File: src/rtl/ap_result_packer_pkg.sv
// Shared types and constants for the AP result packer: FSM state encoding, default geometry
// and FP32 exponent field position used by the optional Inf/NaN detector.
package ap_result_packer_pkg;

   typedef enum logic [1:0] {StIdle, StCollect, StFlush, StDone} state_e;

   localparam int unsigned ELEMENT_WIDTH = 32;
   localparam int unsigned NO_OF_UNITS   = 8;
   localparam int unsigned ADDR_WIDTH    = 10;

   localparam int unsigned FP32_EXP_LSB = 23;
   localparam int unsigned FP32_EXP_MSB = 30;

   // Exponent all ones means Inf or NaN regardless of mantissa.
   function automatic logic is_inf_nan(input logic [31:0] v);
      return &v[FP32_EXP_MSB:FP32_EXP_LSB];
   endfunction

endpackage

File: src/rtl/ap_result_packer_lane_packer.sv
// Lane insert register: places each accepted scalar into the next lane of a wide word and
// flags when the word is complete (all lanes filled or last element of the row set).
module ap_result_packer_lane_packer
   import ap_result_packer_pkg::*;
#(
   parameter int unsigned ElementWidth = ELEMENT_WIDTH,
   parameter int unsigned NoOfUnits    = NO_OF_UNITS
) (
   input  logic                              clk_i,
   input  logic                              reset_i,
   input  logic                              clear_i,
   input  logic                              valid_i,
   input  logic                              last_i,
   input  logic [ElementWidth-1:0]           data_i,
   output logic                              complete_o,
   output logic [ElementWidth*NoOfUnits-1:0] word_o
);

   localparam int unsigned LaneW = (NoOfUnits > 1) ? $clog2(NoOfUnits) : 1;
   localparam int unsigned DataW = ElementWidth * NoOfUnits;

   logic [LaneW-1:0] lane_q, lane_d;
   logic [DataW-1:0] pack_q, pack_d, pack_ins;

   always_comb begin
      pack_ins = pack_q;
      for (int unsigned i = 0; i < NoOfUnits; i++) begin
         if (lane_q == LaneW'(i)) begin
            pack_ins[i*ElementWidth +: ElementWidth] = data_i;
         end
      end
   end

   assign complete_o = valid_i & ((lane_q == LaneW'(NoOfUnits - 1)) | last_i);
   // Word handed out includes the element arriving this cycle.
   assign word_o     = pack_ins;

   always_comb begin
      pack_d = pack_q;
      lane_d = lane_q;
      if (clear_i) begin
         pack_d = '0;
         lane_d = '0;
      end else if (valid_i) begin
         if (complete_o) begin
            pack_d = '0;
            lane_d = '0;
         end else begin
            pack_d = pack_ins;
            lane_d = lane_q + LaneW'(1);
         end
      end
   end

   always_ff @(posedge clk_i or posedge reset_i) begin
      if (reset_i) begin
         pack_q <= '0;
         lane_q <= '0;
      end else begin
         pack_q <= pack_d;
         lane_q <= lane_d;
      end
   end

endmodule

File: src/rtl/ap_result_packer.sv
// Packs consecutive AP scalars into wide words written to the AP total memory, then reports
// completion. Define NAN_CHECK_EN to add the sticky nan_seen_o Inf/NaN detector output.
module ap_result_packer
   import ap_result_packer_pkg::*;
#(
   parameter int unsigned ElementWidth = ELEMENT_WIDTH,
   parameter int unsigned NoOfUnits    = NO_OF_UNITS,
   parameter int unsigned AddrWidth    = ADDR_WIDTH
) (
   input  logic                              clk_i,
   input  logic                              reset_i,
   input  logic                              start_i,
   input  logic [31:0]                       total_i,
   input  logic [ElementWidth-1:0]           result_i,
   input  logic                              finish_i,
   output logic                              AP_total_mem_we_o,
   output logic [AddrWidth-1:0]              ap_mem_addr_o,
   output logic [ElementWidth*NoOfUnits-1:0] ap_mem_data_o,
   output logic                              busy_o,
   output logic                              done_o,
`ifdef NAN_CHECK_EN
   output logic                              nan_seen_o,
`endif
   output logic                              overrun_o
);

   localparam int unsigned DataW = ElementWidth * NoOfUnits;

   state_e               state_q, state_d;
   logic [31:0]          total_q, total_d;
   logic [31:0]          count_q, count_d;
   logic [AddrWidth-1:0] addr_q, addr_d;
   logic [DataW-1:0]     data_q, data_d;
   logic                 we_q, we_d;
   logic                 busy_q, busy_d;
   logic                 done_q, done_d;
   logic                 overrun_q, overrun_d;

   logic                 accept, take, last, complete;
   logic [DataW-1:0]     packed_word;

   assign accept = start_i & ~busy_q & ((state_q == StIdle) | (state_q == StDone));
   assign take   = finish_i & (state_q == StCollect);
   assign last   = (count_q + 32'd1) == total_q;

   ap_result_packer_lane_packer #(
      .ElementWidth(ElementWidth),
      .NoOfUnits   (NoOfUnits)
   ) u_lane_packer (
      .clk_i     (clk_i),
      .reset_i   (reset_i),
      .clear_i   (accept),
      .valid_i   (take),
      .last_i    (last),
      .data_i    (result_i),
      .complete_o(complete),
      .word_o    (packed_word)
   );

   always_comb begin
      state_d   = state_q;
      total_d   = total_q;
      count_d   = count_q;
      addr_d    = addr_q;
      data_d    = data_q;
      we_d      = 1'b0;
      busy_d    = busy_q;
      done_d    = done_q;
      overrun_d = overrun_q;

      // Address advances once the write cycle has been presented.
      if (we_q) begin
         addr_d = addr_q + AddrWidth'(1);
      end

      unique case (state_q)
         StIdle, StDone: begin
            // Zero-length request lands here with busy still set for one cycle.
            if ((state_q == StDone) && busy_q) begin
               busy_d = 1'b0;
               done_d = 1'b1;
            end
            if (accept) begin
               total_d = total_i;
               count_d = '0;
               addr_d  = '0;
               busy_d  = 1'b1;
               done_d  = 1'b0;
               state_d = (total_i == 32'd0) ? StDone : StCollect;
            end
         end
         StCollect: begin
            if (take) begin
               count_d = count_q + 32'd1;
               if (complete) begin
                  data_d = packed_word;
                  we_d   = 1'b1;
                  if (last) begin
                     state_d = StFlush;
                  end
               end
            end
         end
         StFlush: begin
            state_d = StDone;
            busy_d  = 1'b0;
            done_d  = 1'b1;
         end
         default: state_d = StIdle;
      endcase

      // A finish coinciding with an accepted start is still flagged.
      if (accept) begin
         overrun_d = 1'b0;
      end
      if (finish_i && (state_q != StCollect)) begin
         overrun_d = 1'b1;
      end
   end

   always_ff @(posedge clk_i or posedge reset_i) begin
      if (reset_i) begin
         state_q   <= StIdle;
         total_q   <= '0;
         count_q   <= '0;
         addr_q    <= '0;
         data_q    <= '0;
         we_q      <= 1'b0;
         busy_q    <= 1'b0;
         done_q    <= 1'b0;
         overrun_q <= 1'b0;
      end else begin
         state_q   <= state_d;
         total_q   <= total_d;
         count_q   <= count_d;
         addr_q    <= addr_d;
         data_q    <= data_d;
         we_q      <= we_d;
         busy_q    <= busy_d;
         done_q    <= done_d;
         overrun_q <= overrun_d;
      end
   end

   assign AP_total_mem_we_o = we_q;
   assign ap_mem_addr_o     = addr_q;
   assign ap_mem_data_o     = data_q;
   assign busy_o            = busy_q;
   assign done_o            = done_q;
   assign overrun_o         = overrun_q;

`ifdef NAN_CHECK_EN
   logic nan_q, nan_d;

   always_comb begin
      nan_d = nan_q;
      if (accept) begin
         nan_d = 1'b0;
      end
      if (take && is_inf_nan(result_i[31:0])) begin
         nan_d = 1'b1;
      end
   end

   always_ff @(posedge clk_i or posedge reset_i) begin
      if (reset_i) begin
         nan_q <= 1'b0;
      end else begin
         nan_q <= nan_d;
      end
   end

   assign nan_seen_o = nan_q;
`endif

endmodule

File: config.mk
export PLATFORM = ihp-sg13g2
export DESIGN_NAME = ap_result_packer
export DESIGN_NICKNAME = d
export VERILOG_FILES = /design/src/rtl/ap_result_packer_pkg.sv /design/src/rtl/ap_result_packer_lane_packer.sv /design/src/rtl/ap_result_packer.sv
export SDC_FILE = /design/constraint.sdc
export NUM_CORES = 1
export LEC_CHECK = 0
export BUFFER_PORTS_ARGS = -buffer_cell sg13g2_buf_2
export CELL_PAD_IN_SITES_DETAIL_PLACEMENT = 0
export CELL_PAD_IN_SITES_GLOBAL_PLACEMENT = 2
export CORE_MARGIN = 17
export CORE_UTILIZATION = 44
export DETAILED_ROUTE_END_ITERATION = 7
export PLACE_DENSITY = 0.92
export SLEW_MARGIN = 5
export SYNTH_ARGS = -nofsm -noshare
export SYNTH_HDL_FRONTEND = slang
export SYNTH_SLANG_ARGS = --single-unit
File: constraint.sdc
create_clock -name clk_i -period 17.9 [get_ports clk_i]
set_input_delay 2.685 -clock clk_i [delete_from_list [all_inputs] [get_ports clk_i]]
set_output_delay 2.685 -clock clk_i [all_outputs]
set_load 0.02 [all_outputs]
# After elaboration in Yosys (flattened, before gate mapping)
# Cells that the tools add are included.
[classes] addsub=3 n_eq_ne=17 n_mux=37 bitwise_logic=7 n_reduce_logical=15
[op_table] cell="$mux W256" count=3
[op_table] cell="$mux W32" count=10
[op_table] cell="$pmux W32 S2" count=1
[op_table] cell="$add A32 B1 Y32 const B" count=1
[op_table] cell="$eq A32 B32 Y1" count=1
[op_table] cell="$logic_not A32 Y1" count=1
[op_table] cell="$mux W10" count=3
[op_table] cell="$eq A3 B3 Y1 const B" count=4
[op_table] cell="$add A10 B1 Y10 const B" count=1
[op_table] cell="$mux W2" count=5
[op_table] cell="$mux W1" count=9
[op_table] cell="$mux W3" count=3
[op_table] cell="$reduce_bool A2 Y1" count=4
[op_table] cell="$eq A3 B2 Y1 const B" count=2
[op_table] cell="$ne A2 B1 Y1 const B" count=3
[op_table] cell="$pmux W2 S3" count=1
[op_table] cell="$reduce_and A3 Y1" count=2
[op_table] cell="$and A1 B1 Y1" count=4
[op_table] cell="$eq A2 B2 Y1 const B" count=2
[op_table] cell="$ne A2 B2 Y1 const B" count=2
[op_table] cell="$pmux W1 S2" count=2
[op_table] cell="$reduce_and A2 Y1" count=2
[op_table] cell="$reduce_and A4 Y1" count=1
[op_table] cell="$add A3 B1 Y3 const B" count=1
[op_table] cell="other kinds (9)" count=11
[totals] reg_bits=595 out_inout_bits=270

# Depth between registers and ports, before layout
# Gate-level depths: netlist of run 1.
[logic_depth] word_depth=7 mapped_depth=17 depth_no_buf=10

# Hierarchy
# A second synthesis of run 1 with hierarchy kept.
[hier_totals] hier_cells=2533 area_unflattened_um2=51275.4
[modules_own_cells] mod="ap_result_packer" n_inst=1 cells_each=1080 area_each_um2=26546.4 seq_area_each_um2=16460.2
[modules_own_cells] mod="ap_result_packer_lane_packer" n_inst=1 cells_each=1453 area_each_um2=24729.1 seq_area_each_um2=12688.1

# Least setup slack after synthesis of run 1
# Ideal clock, no wire load.
[synth_path] path_type="in2reg" start="input start_i" end="register count_q[17]" t_arrival_ns=3.588 t_required_ns=17.781 path_slack_ns=14.193 stages=8 path_buffers=3 cell_sequence="nand2_1 -> a21oi_1 -> buf_1 -> nor2_1 -> buf_1 -> buf_1 -> a21o_1 -> a21o_1"
[synth_via] elab_chain_len=4
[synth_lines] element="start: declaration" line="ap_result_packer.sv:12" text="input logic start_i,"
[synth_lines] element="$and A1 B1 Y1 (2 in a row)" line="ap_result_packer.sv:42" text="assign accept = start_i & ~busy_q & ((state_q == StIdle) | (state_q == StDone));"
[synth_lines] element="$ne A2 B2 Y1 (no line)"
[synth_lines] element="$reduce_and A3 Y1 (no line)"
[synth_lines] element="end signal: assignment" line="ap_result_packer.sv:135" text="count_q <= count_d;"
[synth_lines] element="end: declaration" line="ap_result_packer.sv:31" text="logic [31:0] count_q, count_d;"
# Every way passes these cells.
# A chain may end at the register's enable or synchronous reset.

# Worst setup path after layout of run 1
[layout_path] start="input finish_i" end="register data_q[109], in the netlist ap_mem_data_o[109]"
[layout_via] elab_chain_len=3
[layout_lines] element="start: declaration" line="ap_result_packer.sv:15" text="input logic finish_i,"
[layout_lines] element="$and A1 B1 Y1 (*)" line="ap_result_packer.sv:43" text="assign take = finish_i & (state_q == StCollect);"
[layout_lines] element="$and A1 B1 Y1" line="ap_result_packer_lane_packer.sv:34" text="assign complete_o = valid_i & ((lane_q == LaneW'(NoOfUnits - 1)) | last_i);"
[layout_lines] element="$reduce_and A3 Y1 (no line) (*)"
[layout_lines] element="end signal: assignment" line="ap_result_packer.sv:137" text="data_q <= data_d;"
[layout_lines] element="end: declaration" line="ap_result_packer.sv:33" text="logic [DataW-1:0] data_q, data_d;"
# Mark *: on every way between the ends. The rest lies on a longest branch, timed or not.

==> metrics, run 1 <==
Power Dens Cells approximately 83 nW/µm²; post-DR vias/cell 6.39; hold crit path type register to register; global route overflow 0; reg-to-reg slack, setup 13870 ps; Post-Synthesis Cells roughly 2.9k; port bufs 337; GR Util All Layers 9.97%; CP max stage delay between 200 and 300 ps; Worst VDD drop ~1.5 mV; Bufs and invs on worst path 8; H-tree levels 4; Synth-to-Final Area Change 11.7%; data arrival time of the critical path 4930 ps; status finished, violations left; fillers 6694; clock transition at the registers of the reported paths roughly 20 ps; DIE AREA 145000 µm²; # DRC 0; WL per Instance 33.3 µm; Chip Width 381 µm; Starting DRT DRC Count 1232; WL Metal2 between 50000 and 60000 µm; ys flop type dfrbpq_1; max-fanout violation count 1; CP Cell Sequence buf_2 > and2_1 > nand3_1 > and2_1 > inv_16 > buf_1 > buf_1 > buf_1 > buf_1 > buf_1 > buf_1 > mux2_1; WL Metal4 2360 µm; Logic pwr share 22.5%; GP Congestion ~0.52; routed wl Metal3 53600 µm; top cell family by delay on the critical path buffers and inverters; crit end category register; first-pass GRT wire length 170000 µm; clock power share 24.6%; Post-CTS Repair Setup Buffers 0; Detailed Routing Iterations Pass 1 5; CTS buffer count 92; post-synthesis cell type count 35; Routed WL 114000 µm; CTS Sinks 595; crit path max fanout 8; Row Count 91; slew margin rel. 78.5%; Die Y 381 µm; hold_ws 277 ps; Boundary Pins 338; nets 3482; clock skew 15.5 ps; clock root buffer buf_16; Max clock buf depth 3; critical path's slowest cell buf_1; Ys Warns 1; sequential fraction of the synthesis area 55.0%; Syn Std Cell Area 53000 µm²; minimum setup slack in the final design 13190 ps; worst-margin pin slew approximately 540 ps; Sw Share between 20 and 25%; Placement Setup Slack 12800 ps; initial antenna violation count 0; Pwr Total 4.89 mW; Seq cells post-synth 595; clock latency on the worst-skew pair 340 ps; setup TNS 0 ps; Required @ worst endpoint roughly 18000 ps; final worst path period share 26.3%; largest net degree at the start of global routing 17; Final Setup Violations 0; switching pwr between 1 and 1.5 mW; Mapped Avg Cell Area roughly 18 µm²; TAP cells 0; share of layout cells above drive strength 1 13.2%; TritonCTS clock tree built; Layout Utilization 49.7%; CTS resizes 0; ANT cells 0; Mapped Nets 2964; failing checks fanout limit; Final Max Tran Viols 0; number of global-route vias before repair 22.4k; core box area 119000 µm²; Post-DRT Antenna Nets 0; Hold-fix buffers, CTS 0; RSZ-0062 raised after global routing false; Max-Cap Viols 0; initial core utilization 44.5%; critical path type primary input to register; Vias ~22k; critical path startpoint category primary input; hpwl dp 89700 µm; fmax 0.212 GHz; final worst path period need 4710 ps; Final Hold Vio Count 0; P_int around 3.7 mW; cell mode on critical path buf_1; Reg power frac a little over half; Leak 4120 nW
-- routing by layer --
metal	share of wire, %	global-route usage (%)	vias up
Metal1	-	-	11203
Metal3	47	16.9	392
Metal4	2.1	0.147	2
Metal2	51	23.4	10229
Metal5	0.0097	0	-
-- cell usage in the layout, fill, tap and decap left out, types with 5 or more instances in the layout --
master and count:
a21oi_2 7, nand2b_1 12, nor4_1 19, nor3_1 13, xnor2_1 30, a22oi_1 6, dfrbpq_1 595, and3_1 41
xor2_1 21, and2_1 24, mux2_1 259, nand4_1 25, a21o_1 39, nor4_2 5, nor2_1 47, a21oi_1 24
and4_1 5, nand3_1 251, o21ai_1 543, nor2b_1 13, buf_2 337, buf_1 413, inv_1 240, buf_16 98
nand3b_1 6, nand2_1 333
-- through the flow --
stage | area, µm² | std cells
2_1_floorplan | 53000 | 2896
3_3_place_gp | 54800 | 3320
3_5_place_dp | 54800 | 3320
4_1_cts | 59200 | 3418
5_1_grt | 59200 | 3418
6_report | 59200 | 3418
-- cells by family (layout without fill, tap and decap cells) --
| group | after synthesis | in the layout | synth area share [%] |
|---|---|---|---|
| simple gates | 803 | 803 | 13.2 |
| flops | 595 | 595 | 55.0 |
| xor+xnor | 51 | 51 | 1.40 |
| compound gates | 621 | 621 | 11.0 |
| mux | 259 | 259 | 8.86 |
| buf+inv | 567 | 1089 | 10.6 |
-- power groups by stage --
stage	combinational, mW	sequential [mW]	clock [mW]
2_1_floorplan	0.601	2.77	0
3_5_place_dp	1.10	2.61	0
3_3_place_gp	1.07	2.60	0
4_1_cts	1.11	2.59	1.20
6_report	1.10	2.59	1.20
5_1_grt	1.20	2.62	1.26
-- synth_stat cells, drive strengths merged, types with 5 or more instances --
cell	instances	share of area [%]
a21oi	31	0.60
nand4	25	0.51
and2	24	0.41
and3	42	1.0
xnor2	30	0.82
nor2	47	0.64
mux2	259	8.9
inv	241	2.5
a21o	39	0.93
a22oi	6	0.12
o21ai	543	9.3
nor3	15	0.28
nand2	333	4.6
dfrbpq	595	55
nand2b	12	0.21
nand3	251	4.3
buf	326	8.1
nor4	24	0.60
nand3b	6	0.14
and4	5	0.14
nor2b	13	0.22
xor2	21	0.57
-- worst paths after layout --
| check | cells past startpoint | start | endpoint |
|---|---|---|---|
| min reg2reg | 1 | u_lane_packer.pack_q[235]$_DFFE_PP0P_ | u_lane_packer.pack_q[235]$_DFFE_PP0P_ |
| max in group asynchronous | 9 | reset_i | total_q[11]$_DFFE_PP0P_ |
| max | 12 | finish_i | ap_mem_data_o[109]$_DFFE_PP0P_ |
| max reg2reg | 16 | count_q[1]$_DFFE_PP0P_ | ap_mem_data_o[109]$_DFFE_PP0P_ |
| min | 1 | u_lane_packer.pack_q[235]$_DFFE_PP0P_ | u_lane_packer.pack_q[235]$_DFFE_PP0P_ |
| min in group asynchronous | 2 | reset_i | ap_mem_data_o[247]$_DFFE_PP0P_ |
-- registers in the layout (all words and copies together) (netlist names) --
register and cells:
ap_mem_data_o 256, ap_mem_addr_o 10, u_lane_packer.lane_q 3, AP_total_mem_we_o 1, count_q 32, busy_o 1
u_lane_packer.pack_q 256, done_o 1, state_q 2, total_q 32, overrun_o 1
-- final cells by class --
cell class	instances	area (µm²)	share of cell area (%)
flip-flops and latches	595	29100	49.2
multi-input cells	1734	18200	30.8
repair buffers	750	6050	10.2
clock buffers	98	4450	7.50
inverters	241	1340	2.26
Note: power is estimated with default switching activity, not from simulation.
==> run 2: changes to the inputs <==
- CORE_UTILIZATION: 44 -> 41
- PLACE_DENSITY: 0.92 -> 0.87
- clock period: 17.9 -> 4.7 ns (I/O delays scaled with it)
==> metrics, run 2 (synthesized netlist as in run 1, its figures left out) <==
Vias 21.8k; Power Dens Cells 315 nW/µm²; data arrival time of the critical path ~3600 ps; Worst VDD drop 5.39 mV; fmax 0.297 GHz; core box area 128000 µm²; RSZ-0062 raised after global routing false; clock root buffer buf_16; post-DR vias/cell 6.39; dpl cell area 54800 µm²; H-tree levels 4; ANT cells 0; CP max stage delay around 360 ps; initial antenna violation count 0; final worst path period need 3360 ps; Chip Width 394 µm; reg-to-reg endpoint ap_mem_data_o[42]$_DFFE_PP0P_; Final Max Tran Viols 0; Max clock buf depth 3; port bufs 337; Post-DRT Antenna Nets 0; Required @ worst endpoint ~4900 ps; Die Y roughly 390 µm; critical path's slowest cell nor4_1; status finished, violations left; most common cell after layout, fill and taps aside dfrbpq_1; hpwl dp about 91000 µm; setup TNS 0 ps; Synth-to-Final Area Change 11.7%; # DRC 0; cell mode on critical path buf_1; min-delay src u_lane_packer.pack_q[243]$_DFFE_PP0P_; TritonCTS clock tree built; Routed WL 116000 µm; failing checks fanout limit; CTS resizes 0; WL per Instance 34.0 µm; largest net degree at the start of global routing 17; critical path startpoint category register; clock skew 28.4 ps; TAP cells 0; crit path max fanout 8; CP Cell Sequence and3_1 > buf_1 > nand4_1 > nor4_1 > xnor2_1 > nand3b_1 > nor3_2 > nand3_1 > and2_1 > inv_16 > buf_1 > buf_1 > buf_1 > mux2_1; GP Congestion 0.509; first-pass GRT wire length 172000 µm; clock latency on the worst-skew pair 350 ps; Detailed Routing Iterations Pass 1 4; Max-Cap Viols 0; Leak 4650 nW; share of layout cells above drive strength 1 13.3%; hold crit path type register to register; global route overflow 0; critical path type register to register; finished layout cell area 59200 µm²; final worst path period share 71.5%; clock transition at the registers of the reported paths 30 ps; Row Count 94; crit end category register; GR Util All Layers 9.53%; CTS Sinks 595; Worst R2R Start count_q[1]$_DFFE_PP0P_; initial core utilization 41.6%; most frequent cells in the layout dfrbpq_1 (595), o21ai_1 (543), buf_1 (408), buf_2 (339), nand2_1 (333); Post-CTS Repair Setup Buffers 0; Starting DRT DRC Count 1187; reg-to-reg slack, setup 1340 ps; nets about 3.5k; Final Setup Violations 0; worst-margin pin slew ~570 ps; DIE AREA between 150000 and 200000 µm²; CTS buffer count roughly 90; Worst Reg-to-Reg Cells 14; Pwr Total 18.6 mW; Hold-fix buffers, CTS 0; worst hold path depth 1; Final Hold Vio Count 0; slew margin rel. 77.2%; max-fanout violation count 1; WHS Endpoint u_lane_packer.pack_q[243]$_DFFE_PP0P_; Boundary Pins 338; number of global-route vias before repair 22.6k
-- run 2: cell types whose count changed in the layout (fill, tap and decap cells not counted) --
cell   change
buf_1      -5
inv_4      +1
buf_4      +1
buf_2      +2
inv_1      -1
-- run 2: cell type report --
class | instances | area (µm²)
Clock buffer | 98 | 4450
Sequential cell | 595 | 29100
Inverter | 241 | 1350
Fill cell | 7333 | 68300
Multi-Input combinational cell | 1734 | 18200
Timing Repair Buffer | 748 | 6050
-- run 2: worst max-delay path, delay by kind of cell, from the launching register on --
kind                   cells  cell delay, ps
AND/OR/NAND/NOR            7            1560
buffers and inverters      5            1030
flip-flops                 1             260
multiplexers               1             210
XOR/XNOR                   1             180
-- run 2: layer usage --
| metal | wire length [µm] | global-route usage (%) | up-vias | share of wire, % |
|---|---|---|---|---|
| Metal1 | - | - | 11177 | - |
| Metal2 | 58800 | 22.2 | 10229 | 51 |
| Metal3 | 54500 | 16.3 | 425 | 47 |
| Metal4 | 2670 | 0.149 | 0 | 2.3 |
| Metal5 | 0 | 0 | - | 0 |
-- run 2: worst max path at each step --
stage                                      start                                     to  slack (ps)  cells past startpoint
final                     count_q[1]$_DFFE_PP0P_          ap_mem_data_o[42]$_DFFE_PP0P_        1340                     14
after global routing      count_q[1]$_DFFE_PP0P_  u_lane_packer.pack_q[141]$_DFFE_PP0P_        1040                     13
after CTS                 count_q[1]$_DFFE_PP0P_          ap_mem_data_o[42]$_DFFE_PP0P_        1310                     14
after detailed placement  count_q[1]$_DFFE_PP0P_          ap_mem_data_o[42]$_DFFE_PP0P_        1350                     14
after global placement    count_q[1]$_DFFE_PP0P_          ap_mem_data_o[80]$_DFFE_PP0P_        1480                     14
after floorplan                          reset_i            AP_total_mem_we_o$_DFF_PP0_        1240                      1
-- run 2: per-stage QoR --
stage	cells	hold WS (ps)	util (%)	worst slack [ps]
6_report	3416	274	46.4	1340
5_1_grt	3416	283	46.4	1040
4_1_cts	3416	278	46.4	1310
3_5_place_dp	3318	269	43.0	1350
3_3_place_gp	3318	268	43.0	1480
2_1_floorplan	2896	259	-	1240
-- run 2: where the power goes --
part	switching, mW	internal (mW)
sequential	0.552	9.33
combinational	2.48	1.69
clock	1.55	3.03
==> run 3: changes to the inputs <==
- ABC_AREA: unset -> 1
- CORE_UTILIZATION: 41 -> 39
- clock period: 4.7 -> 3.2 ns (I/O delays scaled with it)
==> metrics, run 3 <==
Detailed Routing Iterations Pass 1 5; mux share of post-synthesis cell area 0.0327%; max-fanout violation count 1; Worst VDD drop roughly 11 mV; sequential fraction of the synthesis area 52.5%; final worst path period share 113%; synth cell count leaders nand2_1 (698), dfrbpq_1 (595), nor2_1 (512), inv_1 (370), o21ai_1 (351); Hold-fix buffers, CTS 0; RSZ-0062 raised after global routing true; nets around 4.5k; hold crit path type register to register; initial core utilization between 30% and 40%; clock skew 10.9 ps; post-synthesis cell type count 23; # DRC 0; gr busiest metal Metal2; Routed WL 137000 µm; Post-Synthesis Cells between 3k and 4k; GR Util Metal2 23.5%; fmax 0.277 GHz; GR Metal4 Demand/Resource less than 1%; DIE AREA 169000 µm²; TritonCTS clock tree built; clock root buffer buf_16; Chip Width just over 400 µm; top-count cell post-synth nand2_1; worst-margin pin slew between 600 and 700 ps; WHS Endpoint u_lane_packer.pack_q[43]$_DFFE_PP0P_; GR Util All Layers 10.3%; WL per Instance 30.7 µm; H-tree levels 4; worst hold path depth 2; Mapped Nets 3763; post-DR vias/cell 5.91; CTS Sinks ~600; global route overflow 0; critical path startpoint category register; slew margin rel. slightly above 70%; Worst Reg-to-Reg Cells 29; data arrival time of the critical path roughly 3800 ps; Row Count 99; Final Hold Vio Count 0; Leak 5040 nW; most frequent cells in the layout nand2_1 (693), dfrbpq_1 (593), nor2_1 (511), buf_1 (448), buf_2 (392); critical path type register to register; TAP cells 0; number of global-route vias before repair roughly 27k; Required @ worst endpoint around 3400 ps; Power Dens Cells ~440 nW/µm²; port bufs 337; reg-to-reg endpoint ap_mem_data_o[239]$_DFFE_PP0P_; Max-Cap Viols 0; ys flop type dfrbpq_1; xor and xnor area share after synthesis 0.862%; Boundary Pins 338; share of layout cells above drive strength 1 between 10% and 20%; Placed Instances 4320; CTS buffer count 92; crit end category register; Post-DRT Antenna Nets 0; first-pass GRT wire length 203000 µm; clock transition at the registers of the reported paths 20 ps; Syn Std Cell Area 55500 µm²; Placement Setup Slack -820 ps; Vias 26.4k; Mapped Avg Cell Area ~15 µm²; Starting DRT DRC Count 1406; crit path max fanout 4; Worst R2R Start count_q[1]$_DFFE_PP0P_; ANT cells 0; Seq cells post-synth 595; Die Y about 410 µm; minimum setup slack in the final design -407 ps; GP Congestion 0.543; hpwl dp 101000 µm; main combinational cell family by area after synthesis simple AND/OR/NAND/NOR gates; Ys Warns 1; final std cells w/o fill 4468; reg-to-reg slack, setup -410 ps; Max clock buf depth 3; clock latency on the worst-skew pair 350 ps; failing checks fanout limit, setup timing; Layout Utilization ~48%; initial antenna violation count 0; Synth-to-Final Area Change 21.2%; critical path's slowest cell dfrbpq_2; Metal3 Usage GRT 18.1%; Synth area leader dfrbpq_1; Area contributors post-synth dfrbpq_1 (52%), nand2_1 (9.1%), nor2_1 (6.7%); fillers between 8k and 9k; most common cell after layout, fill and taps aside nand2_1; Yosys top cell area share about 52%; final worst path period need 3610 ps; Simple-Gate Fraction of Synth Area 26.7%; setup TNS -124390 ps; Compound-Gate Fraction of Synth Area 9.47%; Final Max Tran Viols 0; CP max stage delay 190 ps; largest net degree at the start of global routing 17; Pwr Total 29.4 mW; min-delay src u_lane_packer.pack_q[43]$_DFFE_PP0P_; core box area roughly 140000 µm²; Final Setup Violations ~520; status finished, violations left
[run 3: cell count changes in the layout (fill, tap and decap cells not counted), moves of 41 or more]
| cell | before | now |
|---|---|---|
| a21oi_1 | 24 | 229 |
| and3_1 | 41 | 0 |
| buf_16 | 98 | 158 |
| buf_2 | 339 | 392 |
| buf_8 | 0 | 49 |
| inv_1 | 239 | 369 |
| mux2_1 | 259 | 1 |
| nand2_1 | 333 | 693 |
| nand2b_1 | 12 | 261 |
| nand3_1 | 251 | 34 |
| nand4_1 | 25 | 276 |
| nor2_1 | 47 | 511 |
| o21ai_1 | 543 | 351 |
[run 3: timing repair]
action | CTS | global route
setup buffers | 59 | 15
gates cloned | 0 | 0
setup endpoints to repair | 396 | 518
pin swaps | 10 | 21
gates resized for setup | 188 | 25
[run 3: how the worst max path moves through the flow]
stage               cells after the start                             end              startpoint  slack (ps)
finish                                 29  ap_mem_data_o[239]$_DFFE_PP0P_  count_q[1]$_DFFE_PP0P_        -410
global route                           30  ap_mem_data_o[110]$_DFFE_PP0P_  count_q[1]$_DFFE_PP0P_        -740
CTS                                    33          state_q[1]$_DFFE_PP0P_  count_q[1]$_DFFE_PP0P_        -270
detailed placement                     30  ap_mem_data_o[110]$_DFFE_PP0P_  count_q[0]$_DFFE_PP0P_        -820
global placement                       25  ap_mem_data_o[236]$_DFFE_PP0P_  count_q[0]$_DFFE_PP0P_         -40
floorplan                              26  ap_mem_data_o[100]$_DFFE_PP0P_  count_q[0]$_DFFE_PP0P_         140
[run 3: cell families (layout without fill, tap and decap cells)]
group                  Yosys count  in the layout
AND/OR/NAND/NOR               1817           1817
flip-flops                     595            595
multiplexers                     1              1
buffers and inverters          669           1442
AO/OA/AOI/OAI                  580            580
XOR/XNOR                        33             33
[run 3: routing by layer]
layer | share of wire, % | routed length (µm)
Metal5 | 0.061 | 84
Metal4 | 1.8 | 2410
Metal3 | 49 | 66800
Metal2 | 49 | 67800
[run 3: layout make-up]
type	count	area, µm²	share of cell area [%]
multi-input cells	2431	20700	30.7
flip-flops and latches	595	29200	43.3
clock buffers	98	4450	6.60
inverters	370	2030	3.01
repair buffers	974	11000	16.4
[run 3: critical path: cells and delay by family, from the launching register on]
kind                   cells  cell delay (ps)
DFF                        1              190
AOI/OAI and AO/OA          1               50
and+or+nand+nor           19             2320
buffers and inverters      9              910
[run 3: power breakdown]
| group | switching [mW] | internal [mW] | total [mW] |
|---|---|---|---|
| Combinational | 4.65 | 3.06 | 7.71 |
| Clock | 2.36 | 4.45 | 6.81 |
| Sequential | 1.04 | 13.9 | 14.9 |
[run 3: metrics by stage]
step / hold WS, ps / instance area (µm²)
after floorplan: 268 / 55600
after global placement: 281 / 60300
after detailed placement: 284 / 60300
after CTS: 257 / 67200
after global routing: 257 / 67300
final: 291 / 67300
